### config.mk
export PLATFORM = asap7
export DESIGN_NAME = ram_port_arbiter
export DESIGN_NICKNAME = d
export VERILOG_FILES = /design/src/rtl/ram_arb_pkg.sv /design/src/rtl/rr_arb2.sv /design/src/rtl/ram_port_arbiter.sv
export SDC_FILE = /design/constraint.sdc
export NUM_CORES = 1
export LEC_CHECK = 0
export BUFFER_PORTS_ARGS = -buffer_cell BUFx2_ASAP7_75t_R
export CORE_ASPECT_RATIO = 2
export CORE_MARGIN = 1.5
export CORE_UTILIZATION = 25
export CORNER = TC
export CTS_CLUSTER_SIZE = 10
export DETAILED_ROUTE_END_ITERATION = 8
export PLACE_DENSITY_LB_ADDON = 0.08
export SYNTH_ARGS = -nofsm -noshare
export SYNTH_HDL_FRONTEND = slang
export SYNTH_HIERARCHICAL = 1
export SYNTH_MINIMUM_KEEP_SIZE = 0
export SYNTH_SLANG_ARGS = --single-unit
### constraint.sdc
# times in ps, capacitances in fF
create_clock -name i_sys_clk -period 558 [get_ports i_sys_clk]
set_input_delay 55.8 -clock i_sys_clk [delete_from_list [all_inputs] [get_ports i_sys_clk]]
set_output_delay 55.8 -clock i_sys_clk [all_outputs]
set_load 2 [all_outputs]
### src/rtl/ram_arb_pkg.sv
// ram_arb_pkg: shared widths and FSM state encodings for the RAM port arbiter.
package ram_arb_pkg;
  localparam int ADDR_W_DEF = 8;
  localparam int DATA_W_DEF = 16;
  localparam int ST_W = 1;
  localparam logic [ST_W-1:0] ST_INIT = 1'b0;
  localparam logic [ST_W-1:0] ST_ARB  = 1'b1;
endpackage

### src/rtl/rr_arb2.sv
// rr_arb2: two-way round-robin grant; ptr_i high favours requester 1 on contention.
module rr_arb2 (
  input  logic [1:0] valid_i,
  input  logic       ptr_i,
  output logic [1:0] gnt_o
);
  assign gnt_o[0] = valid_i[0] & (~valid_i[1] | ~ptr_i);
  assign gnt_o[1] = valid_i[1] & (~valid_i[0] | ptr_i);
endmodule

### src/rtl/ram_port_arbiter.sv
// ram_port_arbiter: clears a single-port RAM after reset, then arbitrates two requesters onto it.
module ram_port_arbiter
  import ram_arb_pkg::*;
#(
  parameter int ADDR_W = ADDR_W_DEF,
  parameter int DATA_W = DATA_W_DEF,
  parameter int RD_LAT = 1
) (
  input  logic              i_sys_clk,
  input  logic              i_rst_n,
  input  logic              i_req0_valid,
  input  logic              i_req1_valid,
  input  logic              i_req0_we,
  input  logic              i_req1_we,
  input  logic [ADDR_W-1:0] i_req0_addr,
  input  logic [ADDR_W-1:0] i_req1_addr,
  input  logic [DATA_W-1:0] i_req0_wdata,
  input  logic [DATA_W-1:0] i_req1_wdata,
  output logic              o_req0_ready,
  output logic              o_req1_ready,
  output logic              o_req0_rvalid,
  output logic              o_req1_rvalid,
  output logic [DATA_W-1:0] o_req0_rdata,
  output logic [DATA_W-1:0] o_req1_rdata,
  output logic              o_ram_en,
  output logic              o_ram_we,
  output logic [ADDR_W-1:0] o_ram_addr,
  output logic [DATA_W-1:0] o_ram_din,
  input  logic [DATA_W-1:0] i_ram_dout,
  output logic              o_init_done
);
  logic [ST_W-1:0]   state_q, state_d;
  logic [ADDR_W-1:0] clr_q, clr_d;
  logic              ptr_q, ptr_d;
  logic              in_arb, acc, acc_we, rd_acc;
  logic [1:0]        gnt;
  logic [ADDR_W-1:0] acc_addr;
  logic [DATA_W-1:0] acc_din;
  logic [RD_LAT:0]   pv_q, pt_q;
  logic              out_v, out_t;
  logic              ram_en_q, ram_we_q, init_done_q, rv0_q, rv1_q;
  logic [ADDR_W-1:0] ram_addr_q;
  logic [DATA_W-1:0] ram_din_q, rd0_q, rd1_q;

  assign in_arb = state_q == ST_ARB;

  rr_arb2 u_rr_arb2 (
    .valid_i({i_req1_valid, i_req0_valid} & {2{in_arb}}),
    .ptr_i  (ptr_q),
    .gnt_o  (gnt)
  );

  assign acc      = |gnt;
  assign acc_we   = gnt[1] ? i_req1_we : i_req0_we;
  assign acc_addr = gnt[1] ? i_req1_addr : i_req0_addr;
  assign acc_din  = gnt[1] ? i_req1_wdata : i_req0_wdata;
  assign rd_acc   = acc & ~acc_we;
  assign out_v    = pv_q[RD_LAT];
  assign out_t    = pt_q[RD_LAT];

  always_comb begin
    state_d = (!in_arb && &clr_q) ? ST_ARB : state_q;
    clr_d   = in_arb ? clr_q : clr_q + 1'b1;
    ptr_d   = acc ? gnt[0] : ptr_q;
  end

  // Tag pipe tracks which requester owns each read still travelling through the RAM.
  always_ff @(posedge i_sys_clk or negedge i_rst_n) begin
    if (!i_rst_n) begin
      state_q     <= ST_INIT;
      clr_q       <= '0;
      ptr_q       <= 1'b0;
      pv_q        <= '0;
      pt_q        <= '0;
      ram_en_q    <= 1'b0;
      ram_we_q    <= 1'b0;
      ram_addr_q  <= '0;
      ram_din_q   <= '0;
      init_done_q <= 1'b0;
      rv0_q       <= 1'b0;
      rv1_q       <= 1'b0;
      rd0_q       <= '0;
      rd1_q       <= '0;
    end else begin
      state_q     <= state_d;
      clr_q       <= clr_d;
      ptr_q       <= ptr_d;
      pv_q        <= {pv_q[RD_LAT-1:0], rd_acc};
      pt_q        <= {pt_q[RD_LAT-1:0], gnt[1]};
      ram_en_q    <= !in_arb || acc;
      ram_we_q    <= !in_arb || (acc && acc_we);
      ram_addr_q  <= in_arb ? acc_addr : clr_q;
      ram_din_q   <= in_arb ? acc_din : '0;
      init_done_q <= in_arb;
      rv0_q       <= out_v & ~out_t;
      rv1_q       <= out_v & out_t;
      rd0_q       <= (out_v & ~out_t) ? i_ram_dout : rd0_q;
      rd1_q       <= (out_v & out_t) ? i_ram_dout : rd1_q;
    end
  end

  assign o_req0_ready  = gnt[0];
  assign o_req1_ready  = gnt[1];
  assign o_req0_rvalid = rv0_q;
  assign o_req1_rvalid = rv1_q;
  assign o_req0_rdata  = rd0_q;
  assign o_req1_rdata  = rd1_q;
  assign o_ram_en      = ram_en_q;
  assign o_ram_we      = ram_we_q;
  assign o_ram_addr    = ram_addr_q;
  assign o_ram_din     = ram_din_q;
  assign o_init_done   = init_done_q;
endmodule

-- After elaboration in Yosys (flattened, before gate mapping)
Index checks and enable logic that the tools add are counted.
- divide/modulo/power cells: 0
- magnitude comparators: 0
- eq/ne operators: 0
- add/sub/neg operators: 1
- muxes and demuxes: 5
- shifts and indexed selects: 0
- multipliers: 0
- reduce and logical (&&, ||, !) cells: 7
- bitwise gates (word level): 13
- operators by type and width (kind ; number):
    16-bit 2-to-1 mux ; 2
    8-bit 2-to-1 mux ; 2
    8-bit by 1-bit adder with 8-bit output (second input constant) ; 1
    8-bit AND reduction ; 1
    1-bit AND ; 5
    1-bit NOT ; 5
    2-bit AND ; 1
    1-bit logical AND ; 2
    1-bit logical OR ; 2
    1-bit bitwise OR ; 2
    2-bit OR reduction ; 1
    1-bit logical NOT ; 1
    1-bit 2-to-1 mux ; 1
- register bits after elaboration: 75
- RAM bits: 0
- ROM bits: 0
- memories kept: 0
- latch bits: 0

-- Longest topological paths before layout
Gate-level depths: netlist (run 1).
- depth after elaboration: 7
- depth in mapped cells: 10
- mapped depth without buffers: 7

-- Hierarchy
Netlist (run 1), hierarchy kept.
- by module, submodules not included (module ; cells an instance ; times used ; sequential area each (um^2) ; area an instance (um^2)):
    ram_port_arbiter ; 329 ; 1 ; 28.431 ; 48.187
    rr_arb2 ; 3 ; 1 ; 0.000 ; 0.277

-- Least setup slack after synthesis (run 1)
No wires, ideal clock.
- kind: register -> register
- start point: reg state_q, in the netlist in_arb
- end point: reg ram_din_q[5], in the netlist o_ram_din[5]
- slack: 226.9 ps
- arrival: 312.4 ps
- library setup time: 18.8 ps
- stages on the path, launching flop included: 11
- path buffers: 3
- cells stage by stage: DFFASRHQNx1 > INVx1 > BUFx2 > AND2x2 > INVx2 > OA21x2 > BUFx2 > INVx1 > BUFx2 > AO21x1 > AND2x2
- word-level cells in the longest chain between the ends: 6
- RTL lines (what ; line ; text):
    from (decl) ; ram_port_arbiter.sv:32 ; logic [ST_W-1:0] state_q, state_d;
    from (signal assigned) ; ram_port_arbiter.sv:85 ; state_q <= state_d;
    2-bit AND (*) ; ram_port_arbiter.sv:48 ; .valid_i({i_req1_valid, i_req0_valid} & {2{in_arb}}),
    1-bit NOT ; rr_arb2.sv:8 ; assign gnt_o[1] = valid_i[1] & (~valid_i[0] | ptr_i);
    1-bit bitwise OR ; rr_arb2.sv:8 ;
    1-bit AND (*) ; rr_arb2.sv:8 ;
    net o_req1_ready ; ram_port_arbiter.sv:20 ; output logic o_req1_ready,
    16-bit 2-to-1 mux (*) ; ram_port_arbiter.sv:56 ; assign acc_din = gnt[1] ? i_req1_wdata : i_req0_wdata;
    16-bit 2-to-1 mux (*) ; ram_port_arbiter.sv:93 ; ram_din_q <= in_arb ? acc_din : '0;
    to (signal assigned) ; ram_port_arbiter.sv:93 ;
    to (decl) ; ram_port_arbiter.sv:43 ; logic [DATA_W-1:0] ram_din_q, rd0_q, rd1_q;
The timed path passes the listed nets; every way through them passes the cells marked *.
A chain may end at the register's enable or synchronous reset.

-- Worst setup path after layout (run 1)
- start point: reg state_q, in the netlist in_arb
- end point: reg ram_we_q, in the netlist o_ram_we
- word-level cells in the longest chain between the ends: 7
- RTL lines (what ; line ; text):
    2-bit AND ; ram_port_arbiter.sv:48 ;
    1-bit NOT, on equally long branches ; rr_arb2.sv:7, rr_arb2.sv:8 ;
    1-bit bitwise OR, on equally long branches ; rr_arb2.sv:7, rr_arb2.sv:8 ;
    1-bit AND, on equally long branches ; rr_arb2.sv:7, rr_arb2.sv:8 ;
    2-bit OR reduction / 1-bit 2-to-1 mux (equally long branches) ; ram_port_arbiter.sv:53, ram_port_arbiter.sv:54 ;
    1-bit logical AND ; ram_port_arbiter.sv:91 ; ram_we_q <= !in_arb || (acc && acc_we);
    1-bit logical OR (*) ; ram_port_arbiter.sv:91 ;
    to (signal assigned) ; ram_port_arbiter.sv:91 ;
    to (decl) ; ram_port_arbiter.sv:41 ; logic ram_en_q, ram_we_q, init_done_q, rv0_q, rv1_q;
Mark *: on every way between the ends. The rest lies on a longest branch, timed or not.

==> flow_summary.html, run 1 <==
<table>
<tr><th>Metric</th><th>Value</th></tr>
<tr><th colspan="2">Power</th></tr>
<tr><td>Cell leakage power</td><td>approximately 51 nW</td></tr>
<tr><td>Largest voltage drop on the vdd net</td><td>approximately 0.0012 V</td></tr>
<tr><td>Areal power density over the cells</td><td>3220 nW/um^2</td></tr>
<tr><td>Power consumption</td><td>0.214 mW</td></tr>
<tr><th colspan="2">Placement</th></tr>
<tr><td>DP HPWL</td><td>around 950 um</td></tr>
<tr><td>Total placed cells including tap cells</td><td>about 670</td></tr>
<tr><td>Buffers on Ports</td><td>about 130</td></tr>
<tr><td>RePlAce Congestion</td><td>0.505</td></tr>
<tr><th colspan="2">Critical path</th></tr>
<tr><td>Required arrival time at the worst endpoint</td><td>between 600 and 700 ps</td></tr>
<tr><td>Worst setup SP type</td><td>register</td></tr>
<tr><td>Endpoint arrival time on the critical path</td><td>approximately 500 ps</td></tr>
<tr><td>Worst Reg2Reg Path Length in Cells</td><td>8</td></tr>
<tr><td>Critical path endpoint category</td><td>register</td></tr>
<tr><td>Worst R2R Start</td><td>in_arb$_DFFE_PN0P_</td></tr>
<tr><td>Path type of the worst setup path</td><td>register to register</td></tr>
<tr><td>End of the worst register-to-register path</td><td>o_ram_we$_DFF_PN0_</td></tr>
<tr><td>Minimum setup slack among reg-to-reg paths</td><td>roughly 110 ps</td></tr>
<tr><td>Max Fanout on Critical Path</td><td>38</td></tr>
<tr><th colspan="2">STA</th></tr>
<tr><td>Least-Margin Pin Slew</td><td>between 150 and 200 ps</td></tr>
<tr><td>Worst slew margin</td><td>51.9%</td></tr>
<tr><td>Total count of hold-check failures in the final report</td><td>0</td></tr>
<tr><td>Final Max Slew Viols</td><td>0</td></tr>
<tr><td>Setup Total Neg Slack</td><td>0 ps</td></tr>
<tr><td>Setup repair after global routing missed its margin</td><td>no</td></tr>
<tr><td>Clock period minus final worst setup slack</td><td>around 450 ps</td></tr>
<tr><td>Highest attainable clock frequency</td><td>about 2200 MHz</td></tr>
<tr><td>Final clock skew</td><td>around 4.2 ps</td></tr>
<tr><td>Final critical-path share of the clock period</td><td>79.8%</td></tr>
<tr><td>Final setup viols</td><td>0</td></tr>
<tr><th colspan="2">Run</th></tr>
<tr><td>Max-capacitance violation count</td><td>0</td></tr>
<tr><th colspan="2">Yosys</th></tr>
<tr><td>Most frequent cells after synthesis</td><td>INVx1_ASAP7_75t_R (77), DFFASRHQNx1_ASAP7_75t_R (75), AO21x1_ASAP7_75t_R (48)</td></tr>
<tr><td>Yosys reg bits</td><td>75</td></tr>
<tr><td>Cell count after synthesis</td><td>about 330</td></tr>
<tr><td>Mean cell area of the mapped netlist</td><td>around 0.15 sq um</td></tr>
<tr><td>Leading cell type by number of instances after synthesis</td><td>INVx1_ASAP7_75t_R</td></tr>
<tr><td>Share of the synthesized area in the top cell type</td><td>58.7%</td></tr>
<tr><td>Number of distinct library cell variants in the gate-level netlist after synthesis</td><td>20</td></tr>
<tr><td>Yosys top cell by area</td><td>DFFASRHQNx1_ASAP7_75t_R</td></tr>
<tr><td>Yosys warnings</td><td>33</td></tr>
<tr><td>Cell area after synthesis</td><td>48.5 sq um</td></tr>
<tr><td>Top post-synthesis cells by area</td><td>DFFASRHQNx1_ASAP7_75t_R (59%), AO21x1_ASAP7_75t_R (8.7%), INVx1_ASAP7_75t_R (6.9%), AND2x2_ASAP7_75t_R (6.7%), NOR2x1_ASAP7_75t_R (6.0%)</td></tr>
<tr><td>Sequential area share after synthesis</td><td>between 50% and 60%</td></tr>
<tr><td>Async set-reset flop share out of synthesis</td><td>100%</td></tr>
<tr><td>Flip-flop cell with the highest count after synthesis</td><td>DFFASRHQNx1_ASAP7_75t_R</td></tr>
<tr><th colspan="2">Layout</th></tr>
<tr><td>Fraction of final layout cells with drive strength greater than 1</td><td>roughly 38%</td></tr>
<tr><td>Fill cell total of the finished layout</td><td>between 900 and 1000</td></tr>
<tr><td>Number of diodes</td><td>0</td></tr>
<tr><td>Cell Count, Final, Fillers Out</td><td>687</td></tr>
<tr><td>Area growth from synthesis to layout</td><td>37.5%</td></tr>
<tr><td>Final-stage net count</td><td>~600</td></tr>
<tr><th colspan="2">Route</th></tr>
<tr><td>Number of vias per cell after detailed routing</td><td>4.87</td></tr>
<tr><td>Router iterations before antenna repair</td><td>3</td></tr>
<tr><td>Number of remaining DRC errors</td><td>0</td></tr>
<tr><td>Total wire length after detailed routing</td><td>roughly 1200 um</td></tr>
<tr><td>Iteration-0 DRC count of the detailed router</td><td>91</td></tr>
<tr><td>Vias</td><td>approximately 3300</td></tr>
<tr><td>Post-detailed-route wirelength per cell</td><td>1.71 um</td></tr>
<tr><td>Final antenna-violating net count</td><td>0</td></tr>
<tr><th colspan="2">Clocking</th></tr>
<tr><td>Total of hold buffers inserted after clock tree synthesis</td><td>0</td></tr>
<tr><td>Post-CTS setup-driven buffer insertion count</td><td>0</td></tr>
<tr><td>Number of resized instances in the post-cts repair step</td><td>0</td></tr>
<tr><td>Cell chosen for the clock root</td><td>BUFx4_ASAP7_75t_R</td></tr>
<tr><td>TritonCTS clock tree</td><td>done</td></tr>
<tr><td>H-tree level count</td><td>3</td></tr>
<tr><td>Sink count of the clock tree</td><td>between 70 and 80</td></tr>
<tr><td>Number of buffers on the longest clock path</td><td>2</td></tr>
<tr><td>Clock-pin transition on the worst setup and hold timing paths</td><td>~22 ps</td></tr>
<tr><td>Clock network latency to the later pin of the worst-skew pair</td><td>63 ps</td></tr>
<tr><td>CTS buffer count</td><td>9</td></tr>
<tr><th colspan="2">Floorplanning</th></tr>
<tr><td>Starting density of the core</td><td>about a quarter</td></tr>
<tr><td>Core footprint</td><td>191 sq um</td></tr>
<tr><td>Full die area</td><td>~290 sq um</td></tr>
<tr><td>X dimension of the die</td><td>about 13 um</td></tr>
<tr><td>I/O pin count</td><td>approximately 130</td></tr>
<tr><td>Die Y</td><td>approximately 23 um</td></tr>
<tr><td>Rows</td><td>just over 70</td></tr>
<tr><th colspan="2">Global routing</th></tr>
<tr><td>Global router's overall resource usage</td><td>a little over 5%</td></tr>
<tr><td>Vias in the first global route</td><td>3466</td></tr>
<tr><td>Largest net degree at the start of global routing</td><td>between 40 and 50</td></tr>
<tr><td>Wire length of the first global-routing pass</td><td>between 1500 and 2000 um</td></tr>
<tr><td>Final global-route overflow total</td><td>0</td></tr>
<tr><th colspan="2">Run status</th></tr>
<tr><td>Status</td><td>complete, no violations</td></tr>
<tr><th colspan="2">Worst hold path</th></tr>
<tr><td>Worst hold-check path type</td><td>input pin to async pin</td></tr>
</table>
-- layout make-up --
class / count / area [sq um] / area share, %
clock buffers: 14 / 1.69 / 2.54
inverters: 78 / 3.43 / 5.14
tie cells: 75 / 3.28 / 4.92
well taps: 144 / 4.20 / 6.30
repair buffers: 137 / 10.1 / 15.1
flip-flops and latches: 75 / 28.4 / 42.7
multi-input cells: 163 / 15.5 / 23.2
clock inverters: 1 / 0.0729 / 0.109
-- worst max-delay path: stages (launching register included) --
cell                     delay (ps)
DFFASRHQNx1_ASAP7_75t_R          56
BUFx3_ASAP7_75t_R                37
INVx1_ASAP7_75t_R                51
AND2x2_ASAP7_75t_R               41
INVx2_ASAP7_75t_R                10
OA21x2_ASAP7_75t_R               72
INVx1_ASAP7_75t_R                90
AND2x2_ASAP7_75t_R               48
AO221x1_ASAP7_75t_R              28
-- metrics by stage --
stage          instance area (sq um)  utilization, %  hold WS, ps  worst slack, ps
2_1_floorplan                   51.7               -         34.6              227
3_3_place_gp                    64.9            34.0         47.2              111
3_5_place_dp                    64.9            34.0         47.4              109
4_1_cts                         66.6            34.9         9.44              104
5_1_grt                         66.6            34.9         6.49             82.0
6_report                        66.6            34.9         8.84              113
-- metal layers --
layer  global-route usage (%)  part of all wire (%)  wire (um)
M2                       9.11                    33        388
M3                       10.6                    50        585
M4                       2.65                    10        119
M5                       2.55                   6.9         81
M6                          0                     0          0
M7                          0                     0          0
-- power by group --
part	internal [mW]	total [mW]	switching (mW)
clock	0.0552	0.106	0.0512
combinational	0.00767	0.0180	0.0103
sequential	0.0899	0.0899	0
-- flip-flops by register name, summed over array words and instances (netlist names) --
name and count:
o_req1_rdata 16, o_ram_en 1, o_req0_rvalid 1, in_arb 1
o_ram_we 1, pt_q 2, clr_q 8, o_ram_addr 8
ptr_q 1, o_req1_rvalid 1, pv_q 2, o_req0_rdata 16
o_ram_din 16, o_init_done 1
-- layout by cell type, fill, tap and decap left out --
cell type / Yosys / routed
AO22x1_ASAP7_75t_R: 1 / 1
INVx2_ASAP7_75t_R: 1 / 1
TIEHIx1_ASAP7_75t_R: 1 / 75
DFFASRHQNx1_ASAP7_75t_R: 75 / 75
AO221x1_ASAP7_75t_R: 1 / 1
AO21x1_ASAP7_75t_R: 48 / 48
XNOR2x2_ASAP7_75t_R: 1 / 1
NAND2x1_ASAP7_75t_R: 8 / 8
OAI21x1_ASAP7_75t_R: 3 / 3
OA211x2_ASAP7_75t_R: 8 / 8
XOR2x2_ASAP7_75t_R: 5 / 5
AND2x2_ASAP7_75t_R: 37 / 37
BUFx4_ASAP7_75t_R: 0 / 9
INVx1_ASAP7_75t_R: 77 / 77
OA21x2_ASAP7_75t_R: 2 / 2
NOR2x1_ASAP7_75t_R: 33 / 33
OR5x1_ASAP7_75t_R: 1 / 1
BUFx8_ASAP7_75t_R: 0 / 4
OR4x1_ASAP7_75t_R: 2 / 2
BUFx2_ASAP7_75t_R: 15 / 133
BUFx3_ASAP7_75t_R: 0 / 5
INVx3_ASAP7_75t_R: 0 / 1
AOI21x1_ASAP7_75t_R: 9 / 9
OR3x1_ASAP7_75t_R: 4 / 4
-- how the worst max path moves through the flow --
stage | to | cells past startpoint | from | slack (ps)
finish | o_ram_we$_DFF_PN0_ | 8 | in_arb$_DFFE_PN0P_ | 113
global route | o_ram_we$_DFF_PN0_ | 8 | in_arb$_DFFE_PN0P_ | 82
detailed placement | o_ram_we$_DFF_PN0_ | 8 | in_arb$_DFFE_PN0P_ | 109
global placement | o_ram_we$_DFF_PN0_ | 8 | in_arb$_DFFE_PN0P_ | 111
floorplan | o_ram_din[5]$_DFF_PN0_ | 10 | in_arb$_DFFE_PN0P_ | 227
CTS | o_ram_we$_DFF_PN0_ | 8 | in_arb$_DFFE_PN0P_ | 104
-- cells by family after synthesis --
| group | after synthesis | synth area share, % |
|---|---|---|
| buf+inv | 93 | 9.33 |
| simple gates | 85 | 15.5 |
| flops | 75 | 58.7 |
| compound gates | 72 | 14.5 |
| xor+xnor | 6 | 1.99 |
| other cells | 1 | 0.0903 |
(Power assumes the default switching activity.)
==> run 2, diff against run 1 <==
==> constraint.sdc (replaced) <==
# times in ps, capacitances in fF
create_clock -name i_sys_clk -period 450 [get_ports i_sys_clk]
set_input_delay 45 -clock i_sys_clk [delete_from_list [all_inputs] [get_ports i_sys_clk]]
set_output_delay 45 -clock i_sys_clk [all_outputs]
set_load 2 [all_outputs]
==> run 2 against run 1 <==
Final cell count grew 2.5%; via count is 2.7% higher; sequential power up 23%; clock skew about the same; clock-buffer cell count is the same; core utilization increased by 0.62 points; critical path type is now register to output pin; first-iteration DRC count is 5.5% higher; sequential cell count stayed put; final area grew 1.8%; die area did not move.
==> flow_summary.html, run 2 (synthesis gave the netlist of run 1 again) <==
<table>
<tr><th>Metric</th><th>Value</th></tr>
<tr><th colspan="2">STA</th></tr>
<tr><td>Least-Margin Pin Slew</td><td>247 ps (was 154 ps)</td></tr>
<tr><td>Setup repair after global routing missed its margin</td><td>no (unchanged)</td></tr>
<tr><td>Final setup viols</td><td>0 (unchanged)</td></tr>
<tr><td>Highest attainable clock frequency</td><td>2640 MHz</td></tr>
<tr><td>Final clock skew</td><td>4.18 ps (about the same)</td></tr>
<tr><td>WHS</td><td>5.29 ps (was 8.84 ps)</td></tr>
<tr><td>Worst Setup Slack, final</td><td>71.8 ps (was 113 ps)</td></tr>
<tr><td>Worst slew margin</td><td>22.7% (was 51.9%)</td></tr>
<tr><td>Final Max Slew Viols</td><td>0 (unchanged)</td></tr>
<tr><td>Final critical-path share of the clock period</td><td>a little over four fifths</td></tr>
<tr><td>Clock period minus final worst setup slack</td><td>378 ps</td></tr>
<tr><td>Total count of hold-check failures in the final report</td><td>0 (unchanged)</td></tr>
<tr><td>Setup Total Neg Slack</td><td>0 ps (unchanged)</td></tr>
<tr><th colspan="2">Clocking</th></tr>
<tr><td>Clock network latency to the later pin of the worst-skew pair</td><td>63 ps (about the same)</td></tr>
<tr><td>Number of buffers on the longest clock path</td><td>2 (unchanged)</td></tr>
<tr><td>CTS buffer count</td><td>9 (unchanged)</td></tr>
<tr><td>Post-CTS setup-driven buffer insertion count</td><td>0 (unchanged)</td></tr>
<tr><td>Clock-pin transition on the worst setup and hold timing paths</td><td>23 ps (was 22 ps)</td></tr>
<tr><td>Sink count of the clock tree</td><td>75 (unchanged)</td></tr>
<tr><td>Cell chosen for the clock root</td><td>BUFx4_ASAP7_75t_R (unchanged)</td></tr>
<tr><td>H-tree level count</td><td>3 (unchanged)</td></tr>
<tr><td>TritonCTS clock tree</td><td>done (unchanged)</td></tr>
<tr><th colspan="2">Worst hold path</th></tr>
<tr><td>Source of the worst hold timing path</td><td>i_req0_we</td></tr>
<tr><td>Worst hold-check path type</td><td>input pin to register (was input pin to async pin)</td></tr>
<tr><th colspan="2">Critical path</th></tr>
<tr><td>Slowest stage cell, crit path</td><td>DFFASRHQNx1_ASAP7_75t_R (was INVx1_ASAP7_75t_R)</td></tr>
<tr><td>Minimum setup slack among reg-to-reg paths</td><td>130 ps (was 113 ps)</td></tr>
<tr><td>Endpoint arrival time on the critical path</td><td>333 ps (was 502 ps)</td></tr>
<tr><td>Critical path endpoint category</td><td>output pin (was register)</td></tr>
<tr><td>Worst R2R Start</td><td>in_arb$_DFFE_PN0P_ (unchanged)</td></tr>
<tr><td>Worst setup SP type</td><td>register (unchanged)</td></tr>
<tr><td>Path type of the worst setup path</td><td>register to output pin (was register to register)</td></tr>
<tr><td>Max Fanout on Critical Path</td><td>37 (was 38)</td></tr>
<tr><td>List of cells traversed by the critical path</td><td>INVx1 &gt; AND2x2 &gt; INVx2 &gt; OA21x2 &gt; BUFx3 &gt; BUFx2 (was BUFx3 &gt; INVx1 &gt; AND2x2 &gt; INVx2 &gt; OA21x2 &gt; INVx1 &gt; AND2x2 &gt; AO221x1)</td></tr>
<tr><td>Crit path from</td><td>in_arb$_DFFE_PN0P_ (unchanged)</td></tr>
<tr><td>Max incr delay on CP</td><td>63 ps (was 90 ps)</td></tr>
<tr><td>Required arrival time at the worst endpoint</td><td>405 ps (was 615 ps)</td></tr>
<tr><th colspan="2">Placement</th></tr>
<tr><td>Buffers on Ports</td><td>132 (unchanged)</td></tr>
<tr><td>RePlAce Congestion</td><td>0.510 (was 0.505)</td></tr>
<tr><td>DP HPWL</td><td>950 um (was 945 um)</td></tr>
<tr><td>Worst slack, placed</td><td>131 ps (was 109 ps)</td></tr>
<tr><th colspan="2">Power</th></tr>
<tr><td>Clock share of power</td><td>48.7% (was 49.6%)</td></tr>
<tr><td>Cell leakage power</td><td>52.5 nW (was 51.3 nW)</td></tr>
<tr><td>Internal</td><td>0.188 mW (was 0.153 mW)</td></tr>
<tr><td>Areal power density over the cells</td><td>3910 nW/um^2 (was 3220 nW/um^2)</td></tr>
<tr><td>Sequential Power Share</td><td>42.0% (was 41.9%)</td></tr>
<tr><td>Relative contribution of combinational cells to total power</td><td>9.3% (was 8.4%)</td></tr>
<tr><td>Largest voltage drop on the vdd net</td><td>0.00133 V (was 0.00119 V)</td></tr>
<tr><td>Net Switching</td><td>0.0775 mW (was 0.0615 mW)</td></tr>
<tr><td>Switching power share of the total</td><td>29.2% (was 28.7%)</td></tr>
<tr><td>Power consumption</td><td>0.265 mW (was 0.214 mW)</td></tr>
<tr><th colspan="2">Layout</th></tr>
<tr><td>Utilization of the core after routing</td><td>35.5% (was 34.9%)</td></tr>
<tr><td>Leading cell type in the layout, fill and taps excluded</td><td>BUFx2_ASAP7_75t_R (unchanged)</td></tr>
<tr><td>Number of diodes</td><td>0 (unchanged)</td></tr>
<tr><td>Final-stage net count</td><td>626 (was 609)</td></tr>
<tr><td>Area growth from synthesis to layout</td><td>39.9% (was 37.5%)</td></tr>
<tr><td>Fraction of final layout cells with drive strength greater than 1</td><td>39.8% (was 37.9%)</td></tr>
<tr><td>Highest-count cells in the layout ignoring fill and taps</td><td>BUFx2_ASAP7_75t_R (150), INVx1_ASAP7_75t_R (77), DFFASRHQNx1_ASAP7_75t_R (75), TIEHIx1_ASAP7_75t_R (75), AO21x1_ASAP7_75t_R (48) (was BUFx2_ASAP7_75t_R (133), INVx1_ASAP7_75t_R (77), DFFASRHQNx1_ASAP7_75t_R (75), TIEHIx1_ASAP7_75t_R (75), AO21x1_ASAP7_75t_R (48))</td></tr>
<tr><th colspan="2">Global routing</th></tr>
<tr><td>Global router's overall resource usage</td><td>5.11% (was 5.08%)</td></tr>
<tr><td>Largest net degree at the start of global routing</td><td>76 (was 47)</td></tr>
<tr><td>Vias in the first global route</td><td>3430 (was 3466)</td></tr>
<tr><td>Final global-route overflow total</td><td>0 (unchanged)</td></tr>
<tr><td>Wire length of the first global-routing pass</td><td>1850 um (about the same)</td></tr>
<tr><th colspan="2">Route</th></tr>
<tr><td>M3 wire length</td><td>608 um (was 585 um)</td></tr>
<tr><td>Post-detailed-route wirelength per cell</td><td>1.71 um (about the same)</td></tr>
<tr><td>Router iterations before antenna repair</td><td>3 (unchanged)</td></tr>
<tr><td>Number of remaining DRC errors</td><td>0 (unchanged)</td></tr>
<tr><td>Final antenna-violating net count</td><td>0 (unchanged)</td></tr>
<tr><td>M4 WL post-DR</td><td>114 um (was 119 um)</td></tr>
<tr><td>M2 routed wirelength after detailed routing</td><td>394 um (was 388 um)</td></tr>
<tr><td>Total wire length after detailed routing</td><td>1200 um (was 1180 um)</td></tr>
<tr><td>Iteration-0 DRC count of the detailed router</td><td>96 (was 91)</td></tr>
<tr><td>Number of vias per cell after detailed routing</td><td>4.88 (was 4.87)</td></tr>
<tr><td>Vias</td><td>3435 (was 3346)</td></tr>
<tr><th colspan="2">Run status</th></tr>
<tr><td>Status</td><td>complete, no violations (unchanged)</td></tr>
<tr><th colspan="2">Floorplanning</th></tr>
<tr><td>Rows</td><td>72 (unchanged)</td></tr>
<tr><td>Die Y</td><td>22.7 um (unchanged)</td></tr>
<tr><td>Full die area</td><td>291 sq um (unchanged)</td></tr>
<tr><td>Core footprint</td><td>191 sq um (unchanged)</td></tr>
<tr><td>Starting density of the core</td><td>25.4% (unchanged)</td></tr>
<tr><td>I/O pin count</td><td>133 (unchanged)</td></tr>
<tr><td>X dimension of the die</td><td>12.8 um (unchanged)</td></tr>
<tr><th colspan="2">Run</th></tr>
<tr><td>Max-capacitance violation count</td><td>0 (unchanged)</td></tr>
</table>
## run 2: repair_timing
item	4_1_cts	5_1_grt
hold buffers	13	3
endpoints found under the hold margin	19	4
gates resized for setup	0	0
endpoints found under the setup margin	0	0
## run 2: cell type report
type | instances | area, sq um
clock buffer | 14 | 1.62
clock inverter | 1 | 0.0729
fill | 1004 | 123
inverter | 78 | 3.43
multi-input combinational | 163 | 15.5
sequential | 75 | 28.4
tap | 144 | 4.20
tie | 75 | 3.28
timing repair buffer | 154 | 11.3
## run 2: metal layers
metal | share of wire, % | track usage [%]
M7 | 0 | 0
M6 | 0 | 0
M5 | 6.9 | 2.61
M4 | 9.5 | 2.28
M3 | 51 | 10.8
M2 | 33 | 9.25
## run 2: stage by stage
step,cells,cell area [sq um]
final,704,67.8
after global routing,704,67.8
after CTS,701,67.6
after detailed placement,673,65.0
after global placement,673,65.0
after floorplan,406,51.7
## run 2: worst max-delay path, delay by kind of cell, from the launching register on
family	cells	cell delay (ps)
compound gates	1	25
buf+inv	4	142
simple gates	1	33
flops	1	63
## run 2: final timing paths
| path | endpoint | depth (start not counted) |
|---|---|---|
| min in group asynchronous | o_req0_rdata[7]$_DFFE_PN0P_ | 2 |
| worst max-delay path | o_req1_ready | 6 |
| worst min register to register | pt_q[1]$_DFF_PN0_ | 1 |
| max in group asynchronous | clr_q[5]$_DFFE_PN0N_ | 2 |
| worst max register to register | o_ram_din[14]$_DFF_PN0_ | 8 |
| worst min-delay path | pv_q[0]$_DFF_PN0_ | 3 |
## run 2: power by group through the flow
stage / clock network (mW) / registers (mW) / logic [mW]
global placement: 0 / 0.115 / 0.0226
CTS: 0.134 / 0.111 / 0.0245
floorplan: 0 / 0.115 / 0.00673
detailed placement: 0 / 0.115 / 0.0225
global route: 0.139 / 0.111 / 0.0266
finish: 0.129 / 0.111 / 0.0247
